### config.mk
export PLATFORM = ihp-sg13g2
export DESIGN_NAME = mux_ctrl_scheduler_flat
export DESIGN_NICKNAME = d
export VERILOG_FILES = /design/src/rtl/mux_ctrl_scheduler_if.sv /design/src/rtl/mux_ctrl_scheduler.sv /design/src/flat_wrapper.sv
export SDC_FILE = /design/constraint.sdc
export NUM_CORES = 1
export LEC_CHECK = 0
export BUFFER_PORTS_ARGS = -buffer_cell sg13g2_buf_2
export CORE_AREA = 18 18 81 84
export DETAILED_ROUTE_END_ITERATION = 8
export DIE_AREA = 0 0 99 102
export GPL_ROUTABILITY_DRIVEN = 0
export PLACE_DENSITY = 0.4
export SLEW_MARGIN = 20
export SYNTH_ARGS = -nofsm -noshare
export SYNTH_HDL_FRONTEND = slang
export SYNTH_SLANG_ARGS = --single-unit
### constraint.sdc
create_clock -name i_clk -period 2 [get_ports i_clk]
set_clock_uncertainty 0.2 [all_clocks]
set_input_delay 0.4 -clock i_clk [delete_from_list [all_inputs] [get_ports i_clk]]
set_output_delay 0.4 -clock i_clk [all_outputs]
set_load 0.005 [all_outputs]
### src/rtl/mux_ctrl_scheduler_if.sv
// mux_ctrl_scheduler_if
//   Groups the scheduler's enable/request inputs and its select outputs.
//   master : request side (drives i_en, i_req; observes the grant outputs)
//   slave  : scheduler side (consumes i_en, i_req; drives o_ctrl, o_valid, o_switch)
//   Signals:
//     i_en     1  scheduler enable
//     i_req    4  per-channel request, bit k requests channel k
//     o_ctrl   2  granted channel index, feeds the selector's i_ctrl
//     o_valid  1  high while a grant is active
//     o_switch 1  one-cycle pulse on the first cycle of each new grant
interface mux_ctrl_scheduler_if;
   logic       i_en;
   logic [3:0] i_req;
   logic [1:0] o_ctrl;
   logic       o_valid;
   logic       o_switch;

   modport master (
      output i_en, i_req,
      input  o_ctrl, o_valid, o_switch
   );

   modport slave (
      input  i_en, i_req,
      output o_ctrl, o_valid, o_switch
   );
endinterface

### src/rtl/mux_ctrl_scheduler.sv
// mux_ctrl_scheduler
//   Round-robin select generator for a clocked 4:1 data selector. Grants one
//   requesting channel at a time for DWELL cycles, then rotates to the next
//   requesting channel after the current one. All outputs are registered.
//   Parameters:
//     DWELL  cycles each grant is held (1..255)
//   Ports:
//     i_clk  clock, rising edge
//     i_rst  asynchronous active-high reset
//     bus    mux_ctrl_scheduler_if.slave (i_en, i_req in; o_ctrl, o_valid, o_switch out)
module mux_ctrl_scheduler #(
   parameter int DWELL = 4
) (
   input  logic                  i_clk,
   input  logic                  i_rst,
   mux_ctrl_scheduler_if.slave   bus
);

   localparam int CNT_W = $clog2(DWELL + 1);
   localparam logic [CNT_W-1:0] DWELL_M1 = CNT_W'(DWELL - 1);
   localparam logic [CNT_W-1:0] CNT_ONE  = CNT_W'(1);

   typedef enum logic {
      S_IDLE  = 1'b0,
      S_GRANT = 1'b1
   } state_t;

   state_t           state_q;
   logic [1:0]       ctrl_q;
   logic             valid_q;
   logic             switch_q;
   logic [1:0]       last_q;
   logic [CNT_W-1:0] cnt_q;

   // Arbitration result for the current request vector.
   logic [1:0] arb_ch_d;
   logic       arb_any_d;
   logic       found;
   logic [1:0] idx;

   // Scan last+1 .. last+4 (mod 4); the 2-bit add provides the wrap, and the
   // fourth step lands back on last so the current owner wins only when it is
   // the sole requester.
   // NOTE: every signal written here gets a default first so the block stays
   // purely combinational (no latches).
   always_comb begin
      arb_any_d = |bus.i_req;
      arb_ch_d  = last_q;
      found     = 1'b0;
      idx       = last_q;
      for (int i = 1; i <= 4; i++) begin
         idx = last_q + 2'(i);
         if (!found && bus.i_req[idx]) begin
            arb_ch_d = idx;
            found    = 1'b1;
         end
      end
   end

   // NOTE: the reset is in the sensitivity list, so it clears the outputs
   // immediately rather than waiting for a clock edge.
   // NOTE: registered state uses non-blocking assignments so every flop samples
   // the pre-edge values of its neighbours.
   always_ff @(posedge i_clk or posedge i_rst) begin
      if (i_rst) begin
         state_q  <= S_IDLE;
         ctrl_q   <= 2'b00;
         valid_q  <= 1'b0;
         switch_q <= 1'b0;
         last_q   <= 2'b11;   // first arbitration favours channel 0
         cnt_q    <= '0;
      end else begin
         case (state_q)
            S_IDLE: begin
               if (bus.i_en && arb_any_d) begin
                  state_q  <= S_GRANT;
                  ctrl_q   <= arb_ch_d;
                  last_q   <= arb_ch_d;
                  cnt_q    <= DWELL_M1;
                  valid_q  <= 1'b1;
                  switch_q <= 1'b1;
               end else begin
                  valid_q  <= 1'b0;
                  switch_q <= 1'b0;
               end
            end

            S_GRANT: begin
               if (!bus.i_en) begin
                  // Enable drop aborts the grant regardless of the dwell count.
                  state_q  <= S_IDLE;
                  valid_q  <= 1'b0;
                  switch_q <= 1'b0;
               end else if (!bus.i_req[ctrl_q] || cnt_q == '0) begin
                  if (!arb_any_d) begin
                     state_q  <= S_IDLE;
                     valid_q  <= 1'b0;
                     switch_q <= 1'b0;
                  end else if (arb_ch_d != ctrl_q) begin
                     ctrl_q   <= arb_ch_d;
                     last_q   <= arb_ch_d;
                     cnt_q    <= DWELL_M1;
                     switch_q <= 1'b1;
                  end else begin
                     // Sole requester keeps the grant without a new switch pulse.
                     cnt_q    <= DWELL_M1;
                     switch_q <= 1'b0;
                  end
               end else begin
                  cnt_q    <= cnt_q - CNT_ONE;
                  switch_q <= 1'b0;
               end
            end

            default: begin
               state_q  <= S_IDLE;
               valid_q  <= 1'b0;
               switch_q <= 1'b0;
            end
         endcase
      end
   end

   assign bus.o_ctrl   = ctrl_q;
   assign bus.o_valid  = valid_q;
   assign bus.o_switch = switch_q;

endmodule

### src/flat_wrapper.sv
// flat-port wrapper written by rule: the top's interface ports become plain ports
module mux_ctrl_scheduler_flat 
#(
   parameter int DWELL = 4
)
  (i_clk, i_rst, bus_i_en, bus_i_req, bus_o_ctrl, bus_o_valid, bus_o_switch);
  mux_ctrl_scheduler_if bus_i ();
  input  logic i_clk;
  input  logic i_rst;
  input wire logic [$bits(bus_i.i_en)-1:0] bus_i_en;
  input wire logic [$bits(bus_i.i_req)-1:0] bus_i_req;
  output wire logic [$bits(bus_i.o_ctrl)-1:0] bus_o_ctrl;
  output wire logic [$bits(bus_i.o_valid)-1:0] bus_o_valid;
  output wire logic [$bits(bus_i.o_switch)-1:0] bus_o_switch;
  assign bus_i.i_en = bus_i_en;
  assign bus_i.i_req = bus_i_req;
  assign bus_o_ctrl = bus_i.o_ctrl;
  assign bus_o_valid = bus_i.o_valid;
  assign bus_o_switch = bus_i.o_switch;
  mux_ctrl_scheduler #(.DWELL(DWELL)) u_core (.i_clk(i_clk), .i_rst(i_rst), .bus(bus_i));
endmodule
==> out/results.tsv, run 1 <==
metric	value	unit
status	complete, no violations	
p_per_area	619	mW/mm²
track_usage	2.54	%
cp.arrival	1.26	ns
tns	0	ns
syn-cell-area	0.00102	mm²
hold_buffers	0	
grt-busiest-layer	Metal2	
worstSetupEndpointType	flip-flop	
required	1.85	ns
rrSetupSlack	0.58	ns
clock_path_buffers	2	
dp.cells	71	
min_period	1.42	ns
drv_slew	0	
min_path_cells	2	
cts_setup_buffers	0	
diodes	0	
hold_path.class	flip-flop to flip-flop	
first_pass_iters	4	
tapCellCount	0	
synth_top_cell_area_share	48.2	%
tightest_slew	0.224	ns
dr_total_vias	441	
gr-total-overflow	0	
cts_tree	built	
layout.nets	83	
fillers	282	
relSlewSlack	91.1	%
wl_per_cell	22.0	µm
synth-seq-cells	10	
routed_wl	1.63	mm
dieArea	0.0101	mm²
yosysUniqueCellTypes	20	
max_freq	0.706	GHz
io_buffers	10	
layout-drive-gt1-share	25.7	%
multi_input_area	486	µm²
path_max_fanout	7	
cts_made_buffers	3	
use_metal2	5.88	%
metal4WireLength	0	µm
cts_root_buffer	buf_2	
timing.final.crit_share	70.8	%
syn2layout_area_growth	12.3	%
cp-start-kind	flip-flop	
grtUsagemetal4	0	%
cts_sinks	10	
yosysSeqAreaShare	48.2	%
rsz0062_at_grt	false	
drc	0	
cts-htree-levels	1	
hold_path.startpoint	u_core.cnt_q[2]$_DFFE_PP0P_	
hold_viol	0	
grt_pass1_vias	473	
synth_top_area_cell	dfrbpq_1	
synthTopCellsByCount	dfrbpq_1, nand2_1, o21ai_1, inv_1	
grt_start_max_net_pins	9	
yosysWarnings	1	
die_width	99	µm
cts_resized	0	
avgSynthCellArea	16.9	µm²
synth_ff_type	dfrbpq_1	
chipHeight	102	µm
clk_latency	0.16	ns
core-area	0.00401	mm²
rows	17	
reg2reg_to	u_core.last_q[0]$_DFFE_PP1P_	
io_pins	11	
setup_viol	0	
ir_drop	1630	µV
start_util	25.3	%
place_ws	0.406	ns
synth_cells	60	
synth_area_leaders	dfrbpq_1, mux2_1, o21ai_1	
r2r-start	u_core.bus.o_ctrl[1]$_DFFE_PP0P_	
final_core_util	28.5	%
metal2Wirelength	807	µm
worstSetupPathType	flip-flop to flip-flop	
r2r_cells	6	
p_leak	0.182	µW
hpwl	1.32	mm
antenna_found_initial	0	
yosysMostFrequentCell	dfrbpq_1	
fin_ws	0.585	ns
regArea	490	µm²
syn_nets	67	
grt_pass1_wl	2.74	mm
drv_cap	0	
grt_use_metal3	4.42	%
stdcell_count	74	
drt_iter0_drc	9	
design_area	0.00114	mm²
drv_fanout	0	
hold_path_end	u_core.cnt_q[2]$_DFFE_PP0P_	
ant_nets	0	
avgViaCountPerCell	5.96	
dpl_cell_area	0.00111	mm²
metal3_length	819	µm
clkTransAtPathRegs	0.05	ns
-- stage by stage --
stage          total power, µW  hold slack, ns
2_1_floorplan              580          0.0463
3_3_place_gp               643          0.0600
3_5_place_dp               644          0.0611
4_1_cts                    712          0.0792
5_1_grt                    753          0.0911
6_report                   707          0.0769
-- logic make-up after synthesis --
family	count (synthesis)	synth area share (%)
AO/OA/AOI/OAI	14	13.4
XOR/XNOR	1	1.43
buffers and inverters	7	3.93
flip-flops	10	48.2
multiplexers	7	14.8
AND/OR/NAND/NOR	21	18.2
-- final cells by class --
type / count / share of cell area, %
flip-flops and latches: 10 / 42.9
multi-input cells: 43 / 42.6
repair buffers: 11 / 8.59
inverters: 7 / 3.50
clock buffers: 3 / 2.38
-- power breakdown --
part | internal [µW] | total [µW] | switching [µW]
Clock | 29.8 | 69.5 | 39.5
Combinational | 137 | 223 | 85.9
Sequential | 359 | 414 | 55.4
Total | 526 | 707 | 181
-- critical path, cell delays in order, from the launching register on --
cell      delay, ns
dfrbpq_1       0.27
mux4_1         0.26
and2_2         0.11
inv_2          0.03
o21ai_1        0.12
a21oi_2        0.13
mux2_1         0.18
-- registers in the layout, indices dropped and copies added (netlist names) --
register and count:
u_core.bus.o_ctrl 2, u_core.bus.o_switch 1, u_core.bus.o_valid 1, u_core.cnt_q 3, u_core.last_q 2, u_core.state_q 1
-- how the worst max path moves through the flow --
stage	startpoint	to	slack (ns)	depth (start not counted)
6_report	u_core.bus.o_ctrl[1]$_DFFE_PP0P_	u_core.last_q[0]$_DFFE_PP1P_	0.58	6
3_5_place_dp	bus_i_req[1]	u_core.last_q[0]$_DFFE_PP1P_	0.41	7
4_1_cts	u_core.bus.o_ctrl[1]$_DFFE_PP0P_	u_core.last_q[0]$_DFFE_PP1P_	0.56	6
3_3_place_gp	bus_i_req[3]	u_core.last_q[0]$_DFFE_PP1P_	0.42	7
5_1_grt	u_core.bus.o_ctrl[1]$_DFFE_PP0P_	u_core.last_q[0]$_DFFE_PP1P_	0.47	6
2_1_floorplan	bus_i_req[3]	u_core.last_q[1]$_DFFE_PP1P_	0.60	6
-- per-layer routing --
| metal | vias up | part of all wire [%] |
|---|---|---|
| Metal1 | 241 | - |
| Metal2 | 200 | 50 |
| Metal3 | 0 | 50 |
| Metal4 | 0 | 0 |
| Metal5 | - | 0 |
-- placed cells by master, fill, tap and decap left out --
master	instances
a21o_1	1
and2_2	1
nor3_1	3
nand2b_1	5
o21ai_1	7
inv_2	1
a21oi_2	1
mux2_2	2
inv_1	6
a21oi_1	5
dfrbpq_1	10
mux2_1	4
nor2_1	1
buf_1	1
buf_2	13
nor2b_1	1
nor4_1	1
nand2_1	7
or2_2	1
xnor2_1	1
or3_1	1
mux4_1	1
Note: power is estimated with default switching activity, not from simulation.
==> run 2: changes to the inputs <==
==> constraint.sdc (replaced) <==
create_clock -name i_clk -period 1.5 [get_ports i_clk]
set_clock_uncertainty 0.2 [all_clocks]
set_input_delay 0.3 -clock i_clk [delete_from_list [all_inputs] [get_ports i_clk]]
set_output_delay 0.3 -clock i_clk [all_outputs]
set_load 0.005 [all_outputs]
==> run 2 against run 1 <==
Sequential share of layout area decreased by 0.80 points. Die area unchanged. Final area increased by 1.9%. Setup slack got worse by 0.39 ns. Utilization increased by 0.54 points. Highest routed layer unchanged. Cell count increased by 4.1%. Largest cell class unchanged. Routed wire length decreased by 4.5%. First-iteration DRC count increased to 4.2 times the previous value. Sequential power increased by 31%. Critical path depth unchanged. Combinational power increased by 39%. Via count decreased by 2.7%.
==> out/results.tsv, run 2 (same netlist as run 1, synthesis figures left out) <==
metric	value	unit
status	complete, no violations	
clkTransAtPathRegs	0.05	ns
min_period	1.31	ns
p_clk_share	9.3	%
drv_cap	0	
ir_drop	2630	µV
max_freq	0.763	GHz
power_switching	233	µW
first_pass_iters	4	
rrSetupSlack	0.19	ns
cts_setup_buffers	0	
p_per_area	807	mW/mm²
required	1.34	ns
tapCellCount	0	
io_buffers	10	
cts_resized	0	
timing.final.crit_share	87.4	%
min_path_cells	2	
use_metal2	6.11	%
cts_tree	built	
die_width	99	µm
hold_buffers	0	
grt_start_max_net_pins	9	
drv_slew	0	
grt_use_metal3	4.24	%
diodes	0	
hpwl	1.32	mm
tightest_slew	0.216	ns
critPathMaxStageDelay	0.24	ns
wl_per_cell	20.2	µm
dr_total_vias	429	
cts_sinks	10	
top_register	u_core.cnt_q	
drt_iter0_drc	38	
drv_fanout	0	
slowest_stage	mux4_1	
gr-total-overflow	0	
worstPathCellList	mux4_1, and2_2, inv_2, o21ai_1, a21oi_2, mux2_1	
mostFrequentLayoutCells	buf_2, dfrbpq_1, nand2_1, o21ai_1, inv_1	
reg2reg_to	u_core.last_q[1]$_DFFE_PP1P_	
final_core_util	29.0	%
endpoint	u_core.last_q[1]$_DFFE_PP1P_	
ant_nets	0	
hold_viol	0	
core-area	0.00401	mm²
cp-start-kind	flip-flop	
syn2layout_area_growth	14.5	%
drc	0	
r2r-start	u_core.bus.o_ctrl[1]$_DFFE_PP0P_	
avgViaCountPerCell	5.57	
grt_pass1_vias	483	
clk_latency	0.15	ns
relSlewSlack	91.4	%
fin_ws	0.190	ns
worstSetupPathType	flip-flop to flip-flop	
rows	17	
crit_path_start	u_core.bus.o_ctrl[1]$_DFFE_PP0P_	
sw_frac_of_total	24.8	%
cts-htree-levels	1	
largest_reg_flops	3	
track_usage	2.54	%
final_common_cell	buf_2	
routed_wl	1.55	mm
grt_pass1_wl	2.74	mm
path_max_fanout	4	
cts_made_buffers	3	
setup_viol	0	
r2r_cells	6	
dieArea	0.0101	mm²
layout-drive-gt1-share	24.7	%
rsz0062_at_grt	false	
grt-busiest-layer	Metal2	
power_frac_comb	33.1	%
cts_root_buffer	buf_2	
cp.arrival	1.15	ns
p_int	706	µW
place_ws	0.0461	ns
io_pins	11	
hold_path.class	flip-flop to flip-flop	
p_leak	0.181	µW
tns	0	ns
chipHeight	102	µm
antenna_found_initial	0	
layout.nets	86	
seqPwrFrac	57.6	%
clock_path_buffers	2	
hold_path.startpoint	u_core.cnt_q[2]$_DFFE_PP0P_	
worstSetupEndpointType	flip-flop	
grtUsagemetal4	0	%
start_util	25.3	%
-- run 2: worst min path at each step --
stage	endpoint
CTS	u_core.cnt_q[2]$_DFFE_PP0P_
global placement	u_core.cnt_q[2]$_DFFE_PP0P_
detailed placement	u_core.cnt_q[2]$_DFFE_PP0P_
finish	u_core.cnt_q[2]$_DFFE_PP0P_
global route	u_core.cnt_q[2]$_DFFE_PP0P_
floorplan	u_core.cnt_q[2]$_DFFE_PP0P_
-- run 2: routing by layer --
layer,wire (µm),share of wire [%],vias up
Metal2,789,51,181
Metal1,-,-,248
Metal3,765,49,0
Metal4,0,0,0
Metal5,0,0,-
-- run 2: final cells by class --
class | instances | area [µm²]
fill | 281 | 2850
sequential | 10 | 490
multi-input combinational | 43 | 486
timing repair buffer | 14 | 120
inverter | 7 | 39.9
clock buffer | 3 | 27.2
-- run 2: through the flow --
step	instance area, µm²	total power [µW]	hold slack [ns]	cells
floorplan	1020	773	0.0463	60
global placement	1140	869	0.0664	74
detailed placement	1140	865	0.0685	74
CTS	1160	950	0.0850	77
global route	1160	1010	0.114	77
finish	1160	938	0.0905	77
-- run 2: power groups by stage --
stage / Combinational [µW] / Clock, µW / Sequential, µW
2_1_floorplan: 234 / 0 / 539
3_3_place_gp: 317 / 0 / 552
3_5_place_dp: 318 / 0 / 547
4_1_cts: 316 / 89.7 / 545
5_1_grt: 350 / 101 / 556
6_report: 310 / 87.5 / 541
-- run 2: worst max-delay path: cells and delay by family (launching register included) --
family / cells / cell delay, ns
multiplexers: 2 / 0.41
buffers and inverters: 1 / 0.03
AO/OA/AOI/OAI: 2 / 0.23
flip-flops: 1 / 0.22
AND/OR/NAND/NOR: 1 / 0.11
==> run 3: changes to the inputs <==
--- a/config.mk
+++ b/config.mk
@@ -6,11 +6,13 @@
 export NUM_CORES = 1
 export LEC_CHECK = 0
 export BUFFER_PORTS_ARGS = -buffer_cell sg13g2_buf_2
-export CORE_AREA = 18 18 81 84
+export CELL_PAD_IN_SITES_DETAIL_PLACEMENT = 1
+export CELL_PAD_IN_SITES_GLOBAL_PLACEMENT = 1
+export CORE_AREA = 35 35 98 101
 export DETAILED_ROUTE_END_ITERATION = 8
-export DIE_AREA = 0 0 99 102
+export DIE_AREA = 0 0 133 136
 export GPL_ROUTABILITY_DRIVEN = 0
-export PLACE_DENSITY = 0.4
+export PLACE_DENSITY = 0.48
 export SLEW_MARGIN = 20
 export SYNTH_ARGS = -nofsm -noshare
 export SYNTH_HDL_FRONTEND = slang
==> run 3 against run 2 <==
Combinational power grew 4%. First-iteration DRC count shrank 26%. Final area grew 1.4%. Non-clock buffer count grew 2. Sequential share of layout area shrank 0.58 points. Maximum frequency grew 0.81%. Cell count grew 2.6%. Global-route usage shrank 0.96 points. Sequential power is essentially flat. Flip-flop and latch count is the same. Critical endpoint unchanged. Largest power group unchanged.
==> out/results.tsv, run 3 (same netlist as run 1, synthesis figures left out) <==
metric	value	unit
antenna_found_initial	0	
cts_sinks	10	
drv_slew	0	
wl_per_cell	25.0	µm
status	complete, no violations	
tns	0	ns
gr-total-overflow	0	
diodes	0	
hold_path.class	flip-flop to flip-flop	
core-area	0.00380	mm²
rsz0062_at_grt	false	
dp.cells	76	
slowest_stage	mux4_1	
track_usage	1.59	%
p_int	710	µW
dieArea	0.0181	mm²
grt_pass1_vias	469	
required	1.34	ns
chipHeight	136	µm
grt_pass1_wl	3.00	mm
worstSetupEndpointType	flip-flop	
place_ws	0.0550	ns
r2r_cells	7	
syn2layout_area_growth	16.1	%
path_max_fanout	3	
ir_drop	5600	µV
worstSetupPathType	flip-flop to flip-flop	
tapCellCount	0	
start_util	26.7	%
avgViaCountPerCell	5.57	
drv_fanout	0	
critPathMaxStageDelay	0.23	ns
cts_root_buffer	buf_2	
drv_cap	0	
rows	16	
p_clk_share	9.4	%
grt_start_max_net_pins	9	
drc	0	
clkTransAtPathRegs	0.05	ns
io_pins	11	
final_common_cell	buf_2	
relSlewSlack	93.1	%
cts_resized	0	
power_frac_comb	33.8	%
p_leak	0.161	µW
fin_ws	0.200	ns
largest_reg_flops	3	
power	955	µW
layout.nets	88	
worstPathCellList	mux4_1, and2_2, inv_2, o21ai_1, buf_2, a21oi_2, mux2_1	
timing.final.crit_share	86.7	%
power_switching	244	µW
cp-start-kind	flip-flop	
die_width	133	µm
hpwl	1.68	mm
cts-htree-levels	1	
tightest_slew	0.172	ns
ant_nets	0	
dr_total_vias	440	
p_per_area	809	mW/mm²
min_path_cells	2	
cts_made_buffers	3	
io_buffers	10	
cp.arrival	1.14	ns
setup_viol	0	
top_register	u_core.cnt_q	
hold_ws	0.0787	ns
cts_tree	built	
clk_latency	0.15	ns
stdcell_count	79	
drt_iter0_drc	28	
routed_wl	1.98	mm
cts_setup_buffers	0	
layout-drive-gt1-share	25.3	%
seqPwrFrac	56.8	%
mostFrequentLayoutCells	buf_2, dfrbpq_1, nand2_1, o21ai_1, inv_1	
max_freq	0.769	GHz
hold_viol	0	
hold_buffers	0	
min_period	1.30	ns
sw_frac_of_total	25.6	%
first_pass_iters	4	
clock_path_buffers	2	
## run 3: power by group through the flow
stage	combinational, µW	clock (µW)	sequential, µW
5_1_grt	360	99.6	553
3_3_place_gp	332	0	551
3_5_place_dp	330	0	551
4_1_cts	333	92.8	545
2_1_floorplan	234	0	539
6_report	323	89.8	542
## run 3: per-stage QoR
stage          utilization (%)  area [µm²]
2_1_floorplan                -        1020
3_3_place_gp              30.3        1150
5_1_grt                   31.0        1180
6_report                  31.0        1180
3_5_place_dp              30.3        1150
4_1_cts                   31.0        1180
## run 3: layer usage
layer	track usage, %	routed length [µm]	part of all wire, %
Metal2	3.70	1080	55
Metal3	2.76	884	45
Metal4	0	8	0.40
Metal5	0	0	0
## run 3: worst paths after layout
path                                            endpoint                              from  slack [ns]
setup / recovery            u_core.last_q[1]$_DFFE_PP1P_  u_core.bus.o_ctrl[1]$_DFFE_PP0P_        0.20
hold / removal               u_core.cnt_q[2]$_DFFE_PP0P_       u_core.cnt_q[2]$_DFFE_PP0P_        0.08
setup reg to reg            u_core.last_q[1]$_DFFE_PP1P_  u_core.bus.o_ctrl[1]$_DFFE_PP0P_        0.20
hold reg to reg              u_core.cnt_q[2]$_DFFE_PP0P_       u_core.cnt_q[2]$_DFFE_PP0P_        0.08
max in group asynchronous       u_core.state_q$_DFF_PP0_                             i_rst        0.64
min in group asynchronous  u_core.bus.o_switch$_DFF_PP0_                             i_rst        0.26
## run 3: critical path: cells and delay by family, from the launching register on
family                 cells  cell delay (ns)
AOI/OAI and AO/OA          2             0.15
and+or+nand+nor            1             0.10
DFF                        1             0.22
buffers and inverters      2             0.12
muxes                      2             0.40
## run 3: layout make-up
cell class / count / area [µm²]
Multi-Input combinational cell: 43 / 486
Fill cell: 284 / 2620
Sequential cell: 10 / 490
Timing Repair Buffer: 16 / 136
Inverter: 7 / 39.9
Clock buffer: 3 / 27.2
